### src/rtl/riscv_lsu_pkg.sv
// Shared encodings, FSM state type and lane helpers for the data-memory access sequencer.
package riscv_lsu_pkg;

  localparam logic [1:0] SIZE_B = 2'd0;
  localparam logic [1:0] SIZE_H = 2'd1;
  localparam logic [1:0] SIZE_W = 2'd2;
  localparam logic [1:0] SIZE_R = 2'd3;

  typedef enum logic {S_IDLE, S_REQ} state_t;

  localparam logic [3:0] BE_B = 4'b0001;
  localparam logic [3:0] BE_H = 4'b0011;
  localparam logic [3:0] BE_W = 4'b1111;

  // Reserved size is always misaligned so a trapping build rejects it.
  function automatic logic misaligned(input logic [1:0] size, input logic [1:0] off);
    case (size)
      SIZE_B:  return 1'b0;
      SIZE_H:  return off[0];
      SIZE_W:  return off != 2'b00;
      default: return 1'b1;
    endcase
  endfunction

  function automatic logic [4:0] lane_shift(input logic [1:0] off);
    return {off, 3'b000};
  endfunction

endpackage

### src/rtl/riscv_lane_align.sv
// Combinational byte-lane steering: byte enables, store-data replication and load right-alignment.
module riscv_lane_align
  import riscv_lsu_pkg::*;
(
  input  logic [1:0]  size,
  input  logic [1:0]  off,
  input  logic [31:0] wdata,
  input  logic [31:0] rdata_word,
  output logic [3:0]  be,
  output logic [31:0] wdata_rep,
  output logic [31:0] rdata_aligned
);

  always_comb begin
    be        = BE_W;
    wdata_rep = wdata;
    case (size)
      SIZE_B: begin
        be        = BE_B << off;
        wdata_rep = {4{wdata[7:0]}};
      end
      SIZE_H: begin
        be        = BE_H << off;
        wdata_rep = {2{wdata[15:0]}};
      end
      default: begin
        be        = BE_W;
        wdata_rep = wdata;
      end
    endcase
  end

  assign rdata_aligned = rdata_word >> lane_shift(off);

endmodule

### src/rtl/riscv_dm_access.sv
// Load/store sequencer driving a req/ack data-memory handshake with timeout abort.
// Build option MISALIGN_TRAP_EN: misaligned accesses abort with err instead of being force-aligned.
module riscv_dm_access
  import riscv_lsu_pkg::*;
#(
  parameter int ADDR_W         = 32,
  parameter int TIMEOUT_CYCLES = 16
) (
  input  logic              clk,
  input  logic              rst,
  input  logic              start,
  input  logic              we,
  input  logic [1:0]        size,
  input  logic [ADDR_W-1:0] addr,
  input  logic [31:0]       wdata,
  output logic              busy,
  output logic              done,
  output logic              err,
  output logic [31:0]       rdata,
  output logic              dm_req,
  output logic              dm_we,
  output logic [ADDR_W-1:0] dm_addr,
  output logic [3:0]        dm_be,
  output logic [31:0]       dm_wdata,
  input  logic [31:0]       dm_rdata,
  input  logic              dm_ack
);

  // state  | meaning
  // S_IDLE | waiting for start; done/err pulse of the previous access shows here
  // S_REQ  | dm_req held, waiting for dm_ack or timeout

  localparam int CNT_W = (TIMEOUT_CYCLES > 1) ? $clog2(TIMEOUT_CYCLES) : 1;
  localparam logic [CNT_W-1:0] CNT_LAST = CNT_W'((TIMEOUT_CYCLES > 0) ? TIMEOUT_CYCLES - 1 : 0);

  state_t state, state_nxt;

  logic              we_q;
  logic [1:0]        size_q;
  logic [1:0]        off_q;
  logic [ADDR_W-1:2] addr_q;
  logic [31:0]       wdata_q;
  logic [CNT_W-1:0]  cnt;

  logic [1:0]  size_eff;
  logic [1:0]  off_eff;
  logic        trap_now;
  logic        tmo_hit;
  logic        accept;
  logic        trap;
  logic        finish;
  logic        abort;
  logic [3:0]  be;
  logic [31:0] wdata_rep;
  logic [31:0] rdata_aligned;

`ifdef MISALIGN_TRAP_EN
  assign trap_now = misaligned(size, addr[1:0]);
`else
  assign trap_now = 1'b0;
`endif

  // Without trapping, reserved size runs as a word and offsets are forced to natural alignment.
  always_comb begin
    size_eff = (size == SIZE_R) ? SIZE_W : size;
    case (size_eff)
      SIZE_H:  off_eff = {addr[1], 1'b0};
      SIZE_W:  off_eff = 2'b00;
      default: off_eff = addr[1:0];
    endcase
  end

  assign tmo_hit = (TIMEOUT_CYCLES != 0) && (cnt == CNT_LAST);

  always_ff @(posedge clk or posedge rst) begin
    if (rst) state <= S_IDLE;
    else     state <= state_nxt;
  end

  always_comb begin
    state_nxt = state;
    accept    = 1'b0;
    trap      = 1'b0;
    finish    = 1'b0;
    abort     = 1'b0;
    case (state)
      S_IDLE: begin
        if (start) begin
          if (trap_now) begin
            trap = 1'b1;
          end else begin
            accept    = 1'b1;
            state_nxt = S_REQ;
          end
        end
      end
      S_REQ: begin
        if (dm_ack) begin
          finish    = 1'b1;
          state_nxt = S_IDLE;
        end else if (tmo_hit) begin
          abort     = 1'b1;
          state_nxt = S_IDLE;
        end
      end
      default: state_nxt = S_IDLE;
    endcase
  end

  always_ff @(posedge clk or posedge rst) begin
    if (rst) begin
      done    <= 1'b0;
      err     <= 1'b0;
      rdata   <= '0;
      we_q    <= 1'b0;
      size_q  <= SIZE_B;
      off_q   <= 2'b00;
      addr_q  <= '0;
      wdata_q <= '0;
      cnt     <= '0;
    end else begin
      done <= finish | abort | trap;
      err  <= abort | trap;
      if (accept) begin
        we_q    <= we;
        size_q  <= size_eff;
        off_q   <= off_eff;
        addr_q  <= addr[ADDR_W-1:2];
        wdata_q <= wdata;
        cnt     <= '0;
      end else if (state == S_REQ && cnt != {CNT_W{1'b1}}) begin
        cnt <= cnt + 1'b1;
      end
      if (finish && !we_q) rdata <= rdata_aligned;
      else if (abort)      rdata <= '0;
    end
  end

  riscv_lane_align u_align (
    .size          (size_q),
    .off           (off_q),
    .wdata         (wdata_q),
    .rdata_word    (dm_rdata),
    .be            (be),
    .wdata_rep     (wdata_rep),
    .rdata_aligned (rdata_aligned)
  );

  // Memory-side outputs come straight from registers and are zero outside REQ.
  assign busy     = (state != S_IDLE);
  assign dm_req   = (state == S_REQ);
  assign dm_we    = dm_req & we_q;
  assign dm_addr  = dm_req ? {addr_q, 2'b00} : '0;
  assign dm_be    = dm_req ? be : 4'b0000;
  assign dm_wdata = dm_req ? wdata_rep : '0;

endmodule

### config.mk
export PLATFORM = asap7
export DESIGN_NAME = riscv_dm_access
export DESIGN_NICKNAME = d
export VERILOG_FILES = /design/src/rtl/riscv_lsu_pkg.sv /design/src/rtl/riscv_lane_align.sv /design/src/rtl/riscv_dm_access.sv
export SDC_FILE = /design/constraint.sdc
export NUM_CORES = 1
export LEC_CHECK = 0
export BUFFER_PORTS_ARGS = -buffer_cell BUFx2_ASAP7_75t_R
export CAP_MARGIN = 5
export CORE_MARGIN = 2
export CORE_UTILIZATION = 38
export CORNER = BC
export DETAILED_ROUTE_END_ITERATION = 12
export SYNTH_ARGS = -nofsm -noshare
export SYNTH_HDL_FRONTEND = slang
export SYNTH_HIERARCHICAL = 1
export SYNTH_MINIMUM_KEEP_SIZE = 0
export SYNTH_SLANG_ARGS = --single-unit
export TNS_END_PERCENT = 100
### constraint.sdc
# times in ps, capacitances in fF
create_clock -name clk -period 205 [get_ports clk]
set_input_delay 20.5 -clock clk [delete_from_list [all_inputs] [get_ports clk]]
set_output_delay 20.5 -clock clk [all_outputs]
set_load 0.5 [all_outputs]
==> results of run 1 <==
==> critical path: stages (launching register included) <==
cell         delay [ps]
DFFASRHQNx1          45
INVx2                16
INVx1                23
AO21x1               22
AO21x1               15
AND2x2               13
BUFx2                14
==> flip-flops by register name, indices dropped and copies added, names as in the netlist <==
| name | cells |
|---|---|
| addr_q | 30 |
| busy | 1 |
| cnt | 4 |
| done | 1 |
| err | 1 |
| off_q | 2 |
| rdata | 32 |
| size_q | 2 |
| wdata_q | 32 |
| we_q | 1 |
==> stage by stage <==
stage / area (µm²) / power, W / std cells / hold slack (ps) / util
final: 131 / 0.00334 / 1278 / 2.56 / 0.531
after global routing: 131 / 0.00348 / 1278 / -0.196 / 0.531
after CTS: 129 / 0.00333 / 1261 / 0.306 / 0.523
after detailed placement: 116 / 0.00273 / 1121 / 36.9 / 0.470
after global placement: 116 / 0.00272 / 1121 / 36.9 / 0.470
after floorplan: 100 / 0.00232 / 839 / 25.1 / -
==> repair_timing <==
| item | in CTS | in global routing |
|---|---|---|
| gates cloned | 7 | 0 |
| endpoints found under the setup margin | 68 | 66 |
| pin swaps | 3 | 6 |
| hold buffers | 103 | 11 |
| gates resized for setup | 59 | 19 |
| hold endpoints to repair | 96 | 11 |
| setup buffers | 14 | 7 |
==> layout make-up <==
| cell class | count | share of cell area |
|---|---|---|
| tie cells | 108 | 0.0360 |
| multi-input cells | 474 | 0.356 |
| clock buffers | 11 | 0.0101 |
| flip-flops and latches | 106 | 0.306 |
| repair inverters | 2 | 0.00156 |
| inverters | 84 | 0.0301 |
| clock inverters | 5 | 0.00712 |
| well taps | 116 | 0.0258 |
| repair buffers | 372 | 0.227 |
==> per-layer routing <==
metal,vias up,wire length (µm),track usage
M1,3110,-,-
M2,4355,1070,0.189
M3,474,1220,0.153
M4,114,315,0.0390
M5,0,123,0.0235
M6,0,0,0
M7,-,0,0
==> logic make-up (layout without fill, tap and decap cells) <==
family,Yosys count,in the layout,synth area share
other cells,2,108,0.000916
simple gates,245,245,0.231
compound gates,229,229,0.249
flops,106,106,0.421
buf+inv,151,474,0.0976
==> path summary, 6_finish.rpt <==
kind,cells past startpoint,endpoint
min in group asynchronous,4,wdata_q[31]$_DFFE_PP0P_
max reg2reg,8,rdata[11]$_DFFE_PP0P_
max in group asynchronous,5,wdata_q[7]$_DFFE_PP0P_
min,4,wdata_q[26]$_DFFE_PP0P_
min reg2reg,1,cnt[3]$_DFFE_PP0P_
max,6,dm_wdata[31]
==> placed cells by master, fill, tap and decap left out, types with 3 or more instances in the layout <==
master and n:
OR2x2 36, BUFx6f 16, OA211x2 5, INVx4 3
OAI21x1 4, OA21x2 111, INVx1 75, NAND2x1 34
TIEHIx1 106, BUFx2 297, DFFASRHQNx1 106, AO22x2 6
AND4x1 32, AOI21x1 8, AO211x2 5, INVx2 7
AO21x2 27, BUFx4 9, AO21x1 60, AND2x2 87
BUFx12f 3, AND2x4 12, NOR2x1 35, BUFx3 54
==> power by group through the flow <==
stage	registers [W]	clock network [W]	logic, W
floorplan	0.00115	0	0.00118
global placement	0.00115	0	0.00157
detailed placement	0.00116	0	0.00157
CTS	0.00113	0.000481	0.00172
global route	0.00114	0.000505	0.00183
finish	0.00113	0.000474	0.00174
==> reports/results.ini, run 1 <==
[die]
fp.dieW_um=19.8
num_io_pins=208
die_height_um=19.8
row_count=58
initial_core_util=0.387
dieArea_um2=394
core-area_um2=247

[power_and_ir_drop]
netSwitchingFraction=0.333
combPwrFrac=0.520
p_switching_w=0.00111
p_per_area_mw_per_mm2=25500
p_leak_nw=71.3
power.internal_w=0.00223
p_clk_frac=0.142
ir_drop_uv=9330
pwr-share-seq=0.338

[synthesis]
synth_top_area_share=0.421
synth_top_area_cell=DFFASRHQNx1
synth_seq_cells=106
syn_area_um2=95.5
yosysMostFrequentCell=OA21x2
ys_seq_area_frac=0.421
synth_area_leaders=DFFASRHQNx1 42%, OA21x2 12%, AND2x2 9.0%
yosys_warnings=33
synth_common_cells=111 x OA21x2, 106 x DFFASRHQNx1, 98 x AND2x2
synth_ff_type=DFFASRHQNx1
async_reset_ff_frac=1.00
synth_cells=733
avgSynthCellArea_um2=0.130
ys_types=29

[clock_network]
cts_root_buffer=BUFx4
cts_tree=done
clock-sinks=106
clkLatencyLatePin_ps=51
cts_inserted_buffers=9
cts_max_path_buffers=2
clk_pin_slew_worst_paths_ps=26
h-tree-depth=3

[worst_setup_path]
critPathArrivalTime_ps=200
end_kind=output port
r2r-start=off_q[1]$_DFFE_PP0P_
path_class=reg -> out
crit_fanout=8
cp.required_ps=185
r2r_setup_slack_ps=6
start_kind=flip-flop
crit_start=size_q[0]$_DFFE_PP0P_

[detailed_routing]
wl_um=2730
ant_nets=0
dr.pass1.iters=3
vias_per_cell=6.30
vias=8053
wl_per_cell_um=2.14
drt-initial-drc-count=230
drcViolationCount=0

[min_path]
hold_class=in -> reg
holdCritStartpoint=wdata[26]

[final_layout]
finalNetCount=1260
syn2layout_area_growth_pct=37.4
multi_input_area_um2=46.6
diodes=0
seq_area_um2=40.2
drive_above_1_share=0.596
fillers=1406

[sta]
worst_pin_slew_ps=110
fin_ws_ps=-15.4
fmaxAchievable_ghz=4.54
post-route-period-util=1.08
fin_skew_ps=3.55
rsz0062_at_grt=yes
relSlewSlack=0.655
finalSetupViolations=26
hold_viol=0
maxSlewViolCount=0
tns_ps=-272
fin_crit_ps=220

[global_route]
grt.overflow.total=0
grt_pass1_wl_um=4120
grt.total_usage=0.0821
grt_pass1_vias=7266
grt_max_degree=43

[flow_run]
max-cap-violations=0

[run_status]
run_status=finished with violations
violations=setup timing

[place]
numPortBuffers=205
gp_congestion=0.548
pre_cts_ws_ps=19.9
place_hpwl_um=1990

(Power assumes the default switching activity.)
==> inputs of run 2 (changes only) <==
CORE_ASPECT_RATIO = 0.75   (was unset)
==> reports/results.ini, run 2 (synthesized netlist as in run 1, its figures left out) <==
[run_status]
run_status=finished with violations  ; unchanged
violations=setup timing  ; unchanged

[clock_network]
cts_max_path_buffers=2  ; unchanged
cts_inserted_buffers=9  ; unchanged
clk_pin_slew_worst_paths_ps=29  ; was 26 ps
cts_root_buffer=BUFx4  ; unchanged
cts_tree=done  ; unchanged
clkLatencyLatePin_ps=52  ; was 51 ps
h-tree-depth=3  ; unchanged
clock-sinks=106  ; unchanged

[final_layout]
drive_above_1_share=0.607  ; was 0.596
syn2layout_area_growth_pct=41.4  ; was 37.4%
reg.largest.list=rdata: 32 flops, wdata_q: 32 flops, addr_q: 30 flops  ; unchanged
diodes=0  ; unchanged
finalNetCount=1288  ; was 1260
final_util=0.549  ; was 0.531
mostFrequentLayoutCell=BUFx2  ; unchanged
final_cell_mix=312 x BUFx2, 111 x OA21x2, 106 x DFFASRHQNx1, 106 x TIEHIx1, 80 x AND2x2  ; was 297 x BUFx2, 111 x OA21x2, 106 x DFFASRHQNx1, 106 x TIEHIx1, 87 x AND2x2

[sta]
relSlewSlack=0.675  ; was 0.655
post-route-period-util=1.09  ; was 1.08
fin_crit_ps=223  ; was 220 ps
worst_pin_slew_ps=104  ; was 110 ps
hold_viol=0  ; unchanged
fin_skew_ps=3.50  ; was 3.55 ps
whs_ps=1.90  ; was 2.56 ps
finalSetupViolations=33  ; was 26
maxSlewViolCount=0  ; unchanged
fin_ws_ps=-18.1  ; was -15.4 ps
rsz0062_at_grt=yes  ; unchanged
fmaxAchievable_ghz=4.48  ; was 4.54 GHz

[detailed_routing]
drt-m2-wl_um=1150  ; was 1070 µm
vias_per_cell=6.43  ; was 6.30
vias=8301  ; was 8053
drt-initial-drc-count=157  ; was 230
drcViolationCount=0  ; unchanged
top_layer=M5  ; unchanged
m4_length_um=303  ; was 315 µm
wl_um=2860  ; was 2730 µm
dr.pass1.iters=4  ; was 3
dr_wl_m3_um=1250  ; was 1220 µm
ant_nets=0  ; unchanged
wl_per_cell_um=2.22  ; was 2.14 µm

[worst_setup_path]
cp.required_ps=185  ; about the same
path_class=reg -> out  ; unchanged
worst_path_max_delay_cell=DFFASRHQNx1  ; unchanged
end_kind=output port  ; unchanged
path_buf_inv=3  ; unchanged
cpPeakStageDelay_ps=45  ; about the same
start_kind=flip-flop  ; unchanged
crit_family=flip-flops  ; was buffers and inverters
crit_fanout=8  ; unchanged
crit_chain=INVx2, BUFx6f, AND2x2, AO21x1, AO21x1, AND2x2, BUFx2  ; was INVx2, INVx1, AO21x1, AO21x1, AND2x2, BUFx2
r2r_setup_slack_ps=8  ; was 6 ps
critPathArrivalTime_ps=203  ; was 200 ps

[global_route]
grt.overflow.total=0  ; unchanged
grt.total_usage=0.0844  ; was 0.0821
grt_max_degree=36  ; was 43
grt_pass1_vias=7611  ; was 7266
grt_pass1_wl_um=4300  ; was 4120 µm

[power_and_ir_drop]
ir_drop_uv=7690  ; was 9330 µV
p_leak_nw=74.8  ; was 71.3 nW
power_w=0.00344  ; was 0.00334 W
p_per_area_mw_per_mm2=25500  ; about the same

[die]
row_count=50  ; was 58
num_io_pins=208  ; unchanged
core-area_um2=246  ; was 247 µm²
fp.dieW_um=22.3  ; was 19.8 µm
die_height_um=17.7  ; was 19.8 µm
dieArea_um2=395  ; was 394 µm²
initial_core_util=0.389  ; was 0.387

[min_path]
hold_class=in -> async  ; was in -> reg

[place]
gp_congestion=0.546  ; was 0.548
numPortBuffers=205  ; unchanged
place_hpwl_um=2010  ; was 1990 µm

[flow_run]
max-cap-violations=0  ; unchanged

==> run 2: cell count changes in the layout (fill, tap and decap cells not counted), sizes merged <==
cell	change
CKINVDC	+3
BUF	+27
INV	-2
==> run 2: path summary, 6_finish.rpt <==
kind,start,cells past startpoint,end
setup / recovery,size_q[0]$_DFFE_PP0P_,7,dm_wdata[24]
hold / removal,rst,4,addr_q[14]$_DFFE_PP0P_
setup reg to reg,off_q[1]$_DFFE_PP0P_,8,rdata[4]$_DFFE_PP0P_
hold reg to reg,cnt[3]$_DFFE_PP0P_,1,cnt[3]$_DFFE_PP0P_
max in group asynchronous,rst,5,rdata[31]$_DFFE_PP0P_
min in group clk,wdata[23],4,wdata_q[23]$_DFFE_PP0P_
==> run 2: area by class of cell <==
cell class	instances	area, µm²
tie	108	4.72
clock buffer	9	0.919
tap	100	2.92
fill	1395	111
sequential	106	40.2
clock inverter	7	1.84
inverter	84	3.94
timing repair buffer	401	33.3
timing repair inverter	1	0.0583
multi-input combinational	474	47.2
==> run 2: metrics by stage <==
step                      instances  area [µm²]  setup TNS, ps  setup WS [ps]
after floorplan                 839         100              0           27.7
after global placement         1106         116              0           15.8
after detailed placement       1106         116              0           13.5
after CTS                      1277         132           -431          -20.8
after global routing           1290         135           -644          -26.3
final                          1290         135           -330          -18.1
==> run 2: tightest hold or removal path, delay by kind of cell <==
family / cells / cell delay (ps)
buf+inv: 4 / 65
==> run 2: routing by layer <==
metal / up-vias / GRT usage
M3: 528 / 0.150
M7: - / 0
M6: 0 / 0
M5: 0 / 0.0285
M4: 144 / 0.0376
M2: 4463 / 0.199
M1: 3166 / -
==> run 2: repair_timing <==
item	4_1_cts	5_1_grt
endpoints found under the setup margin	64	84
setup buffers	14	2
hold endpoints to repair	100	6
hold buffers	131	6
gates cloned	10	5
pin swaps	8	12
gates resized for setup	60	52
==> run 2: power breakdown <==
group,switching (W),total (W),internal [W]
Clock,0.000320,0.000465,0.000145
Sequential,0.000107,0.00113,0.00102
Combinational,0.000748,0.00184,0.00109
==> inputs of run 3 (changes only) <==
CORE_MARGIN = 1   (was 2)
==> reports/results.ini, run 3 (synthesized netlist as in run 1, its figures left out) <==
[die]
die_height_um=15.7  ; was 17.7 µm
initial_core_util=0.387  ; was 0.389
dieArea_um2=319  ; was 395 µm²
num_io_pins=208  ; unchanged
fp.dieW_um=20.3  ; was 22.3 µm
core-area_um2=246  ; about the same
row_count=50  ; unchanged

[detailed_routing]
wl_um=2690  ; was 2860 µm
ant_nets=0  ; unchanged
drt-initial-drc-count=167  ; was 157
vias_per_cell=6.49  ; was 6.43
vias=8294  ; was 8301
m4_length_um=308  ; was 303 µm
dr_wl_m3_um=1190  ; was 1250 µm
drcViolationCount=0  ; unchanged
wl_per_cell_um=2.11  ; was 2.22 µm
dr.pass1.iters=4  ; unchanged
drt-m2-wl_um=1080  ; was 1150 µm

[worst_setup_path]
r2r_setup_slack_ps=4  ; was 8 ps
end_kind=output port  ; unchanged
worst_r2r_endpoint=rdata[4]$_DFFE_PP0P_  ; unchanged
cp.required_ps=185  ; about the same
reg2regPathDepth=9  ; was 8
crit_start=size_q[0]$_DFFE_PP0P_  ; unchanged
r2r-start=off_q[1]$_DFFE_PP0P_  ; unchanged
critPathArrivalTime_ps=202  ; was 203 ps
crit_chain=INVx2, BUFx6f, AND2x2, AO21x1, AO21x1, AND2x2, BUFx2  ; unchanged
path_class=reg -> out  ; unchanged
worst_path_max_delay_cell=DFFASRHQNx1  ; unchanged
crit_fanout=7  ; was 8
cpPeakStageDelay_ps=45  ; about the same
start_kind=flip-flop  ; unchanged

[global_route]
grt.overflow.total=0  ; unchanged
grt.total_usage=0.0984  ; was 0.0844
grt_pass1_wl_um=3980  ; was 4300 µm
grt_max_degree=51  ; was 36
grt_pass1_vias=7557  ; was 7611

[power_and_ir_drop]
p_leak_nw=75.7  ; was 74.8 nW
combPwrFrac=0.534  ; was 0.536
p_per_area_mw_per_mm2=25300  ; was 25500 mW/mm²
p_clk_frac=0.129  ; was 0.135
p_switching_w=0.00117  ; about the same
netSwitchingFraction=0.342  ; about the same
ir_drop_uv=7000  ; was 7690 µV
power_w=0.00341  ; was 0.00344 W
pwr-share-seq=0.338  ; was 0.328
power.internal_w=0.00225  ; was 0.00226 W

[sta]
tns_ps=-317  ; was -330 ps
fin_skew_ps=3.49  ; was 3.50 ps
rsz0062_at_grt=yes  ; unchanged
fin_ws_ps=-17.0  ; was -18.1 ps
fmaxAchievable_ghz=4.50  ; was 4.48 GHz
hold_viol=0  ; unchanged
fin_crit_ps=222  ; was 223 ps
finalSetupViolations=40  ; was 33
worst_pin_slew_ps=106  ; was 104 ps
maxSlewViolCount=0  ; unchanged
post-route-period-util=1.08  ; was 1.09
relSlewSlack=0.670  ; was 0.675

[place]
gp_congestion=0.549  ; was 0.546
numPortBuffers=205  ; unchanged
pre_cts_ws_ps=16.8  ; was 13.5 ps
dp.cells=1104  ; was 1106
placed_area_um2=116  ; about the same
place_hpwl_um=1820  ; was 2010 µm

[final_layout]
finalNetCount=1276  ; was 1288
syn2layout_area_growth_pct=41.6  ; was 41.4%
fillers=1299  ; was 1395
post-route-cell-area_um2=135  ; about the same
reg.largest.list=rdata: 32 flops, wdata_q: 32 flops, addr_q: 30 flops  ; unchanged
mostFrequentLayoutCell=BUFx2  ; unchanged
drive_above_1_share=0.626  ; was 0.607
finish.cell_count_without_fillers=1277  ; was 1290
final_cell_mix=287 x BUFx2, 111 x OA21x2, 106 x DFFASRHQNx1, 106 x TIEHIx1, 85 x AND2x2  ; was 312 x BUFx2, 111 x OA21x2, 106 x DFFASRHQNx1, 106 x TIEHIx1, 80 x AND2x2
diodes=0  ; unchanged

[clock_network]
cts_tree=done  ; unchanged
clk_pin_slew_worst_paths_ps=29  ; about the same
h-tree-depth=3  ; unchanged
clkLatencyLatePin_ps=51  ; was 52 ps
cts_inserted_buffers=9  ; unchanged
cts_root_buffer=BUFx4  ; unchanged
clock-sinks=106  ; unchanged
cts_max_path_buffers=2  ; unchanged

[min_path]
holdCritStartpoint=wdata[17]
min_to=wdata_q[17]$_DFFE_PP0P_
hold_class=in -> reg  ; was in -> async
worst_hold_path.num_cells=4

[run_status]
violations=setup timing  ; unchanged
run_status=finished with violations  ; unchanged

[flow_run]
max-cap-violations=0  ; unchanged

run 3: routing by layer:
metal / track usage / part of all wire / vias to the layer above
M1: - / - / 3141
M2: 0.241 / 0.40 / 4470
M3: 0.177 / 0.44 / 565
M4: 0.0393 / 0.11 / 118
M5: 0.0269 / 0.044 / 0
M6: 0 / 0 / 0
M7: 0 / 0 / -
run 3: power by group through the flow:
| stage | logic [W] | registers, W | clock network [W] |
|---|---|---|---|
| finish | 0.00182 | 0.00115 | 0.000440 |
| global route | 0.00191 | 0.00116 | 0.000467 |
| CTS | 0.00175 | 0.00114 | 0.000445 |
| detailed placement | 0.00157 | 0.00115 | 0 |
| global placement | 0.00157 | 0.00115 | 0 |
| floorplan | 0.00118 | 0.00115 | 0 |
run 3: metrics by stage:
step	hold slack [ps]	utilization
after floorplan	25.1	-
after global placement	36.9	0.470
after detailed placement	37.0	0.470
after CTS	0.523	0.529
after global routing	-1.41	0.548
final	1.64	0.548
run 3: worst max-delay path by stage:
stage                                  to  slack, ps  depth (start not counted)
CTS                          dm_wdata[31]        -18                          7
global placement    rdata[18]$_DFFE_PP0P_         19                          7
detailed placement  rdata[18]$_DFFE_PP0P_         17                          7
finish                       dm_wdata[25]        -17                          7
floorplan            rdata[1]$_DFFE_PP0P_         28                          7
global route                 dm_wdata[30]        -24                          7
run 3: repair_timing:
item	in CTS	in global routing
resized for setup	60	69
endpoints found under the hold margin	95	23
hold buffers	105	23
pin swaps	1	9
setup buffers	14	3
setup endpoints to repair	68	68
cloned	10	3
run 3: area by class of cell:
class | count | area [µm²] | area share
clock inverters | 6 | 1.11 | 0.00820
tie cells | 108 | 4.72 | 0.0350
inverters | 84 | 3.88 | 0.0287
repair inverters | 1 | 0.0729 | 0.000539
well taps | 100 | 2.92 | 0.0216
repair buffers | 389 | 32.8 | 0.243
flip-flops and latches | 106 | 40.2 | 0.297
clock buffers | 9 | 0.919 | 0.00680
multi-input cells | 474 | 48.5 | 0.359
run 3: worst max-delay path, delay by kind of cell, from the launching register on:
| kind | cells | cell delay [ps] |
|---|---|---|
| simple gates | 2 | 29 |
| flops | 1 | 45 |
| compound gates | 2 | 34 |
| buf+inv | 3 | 41 |
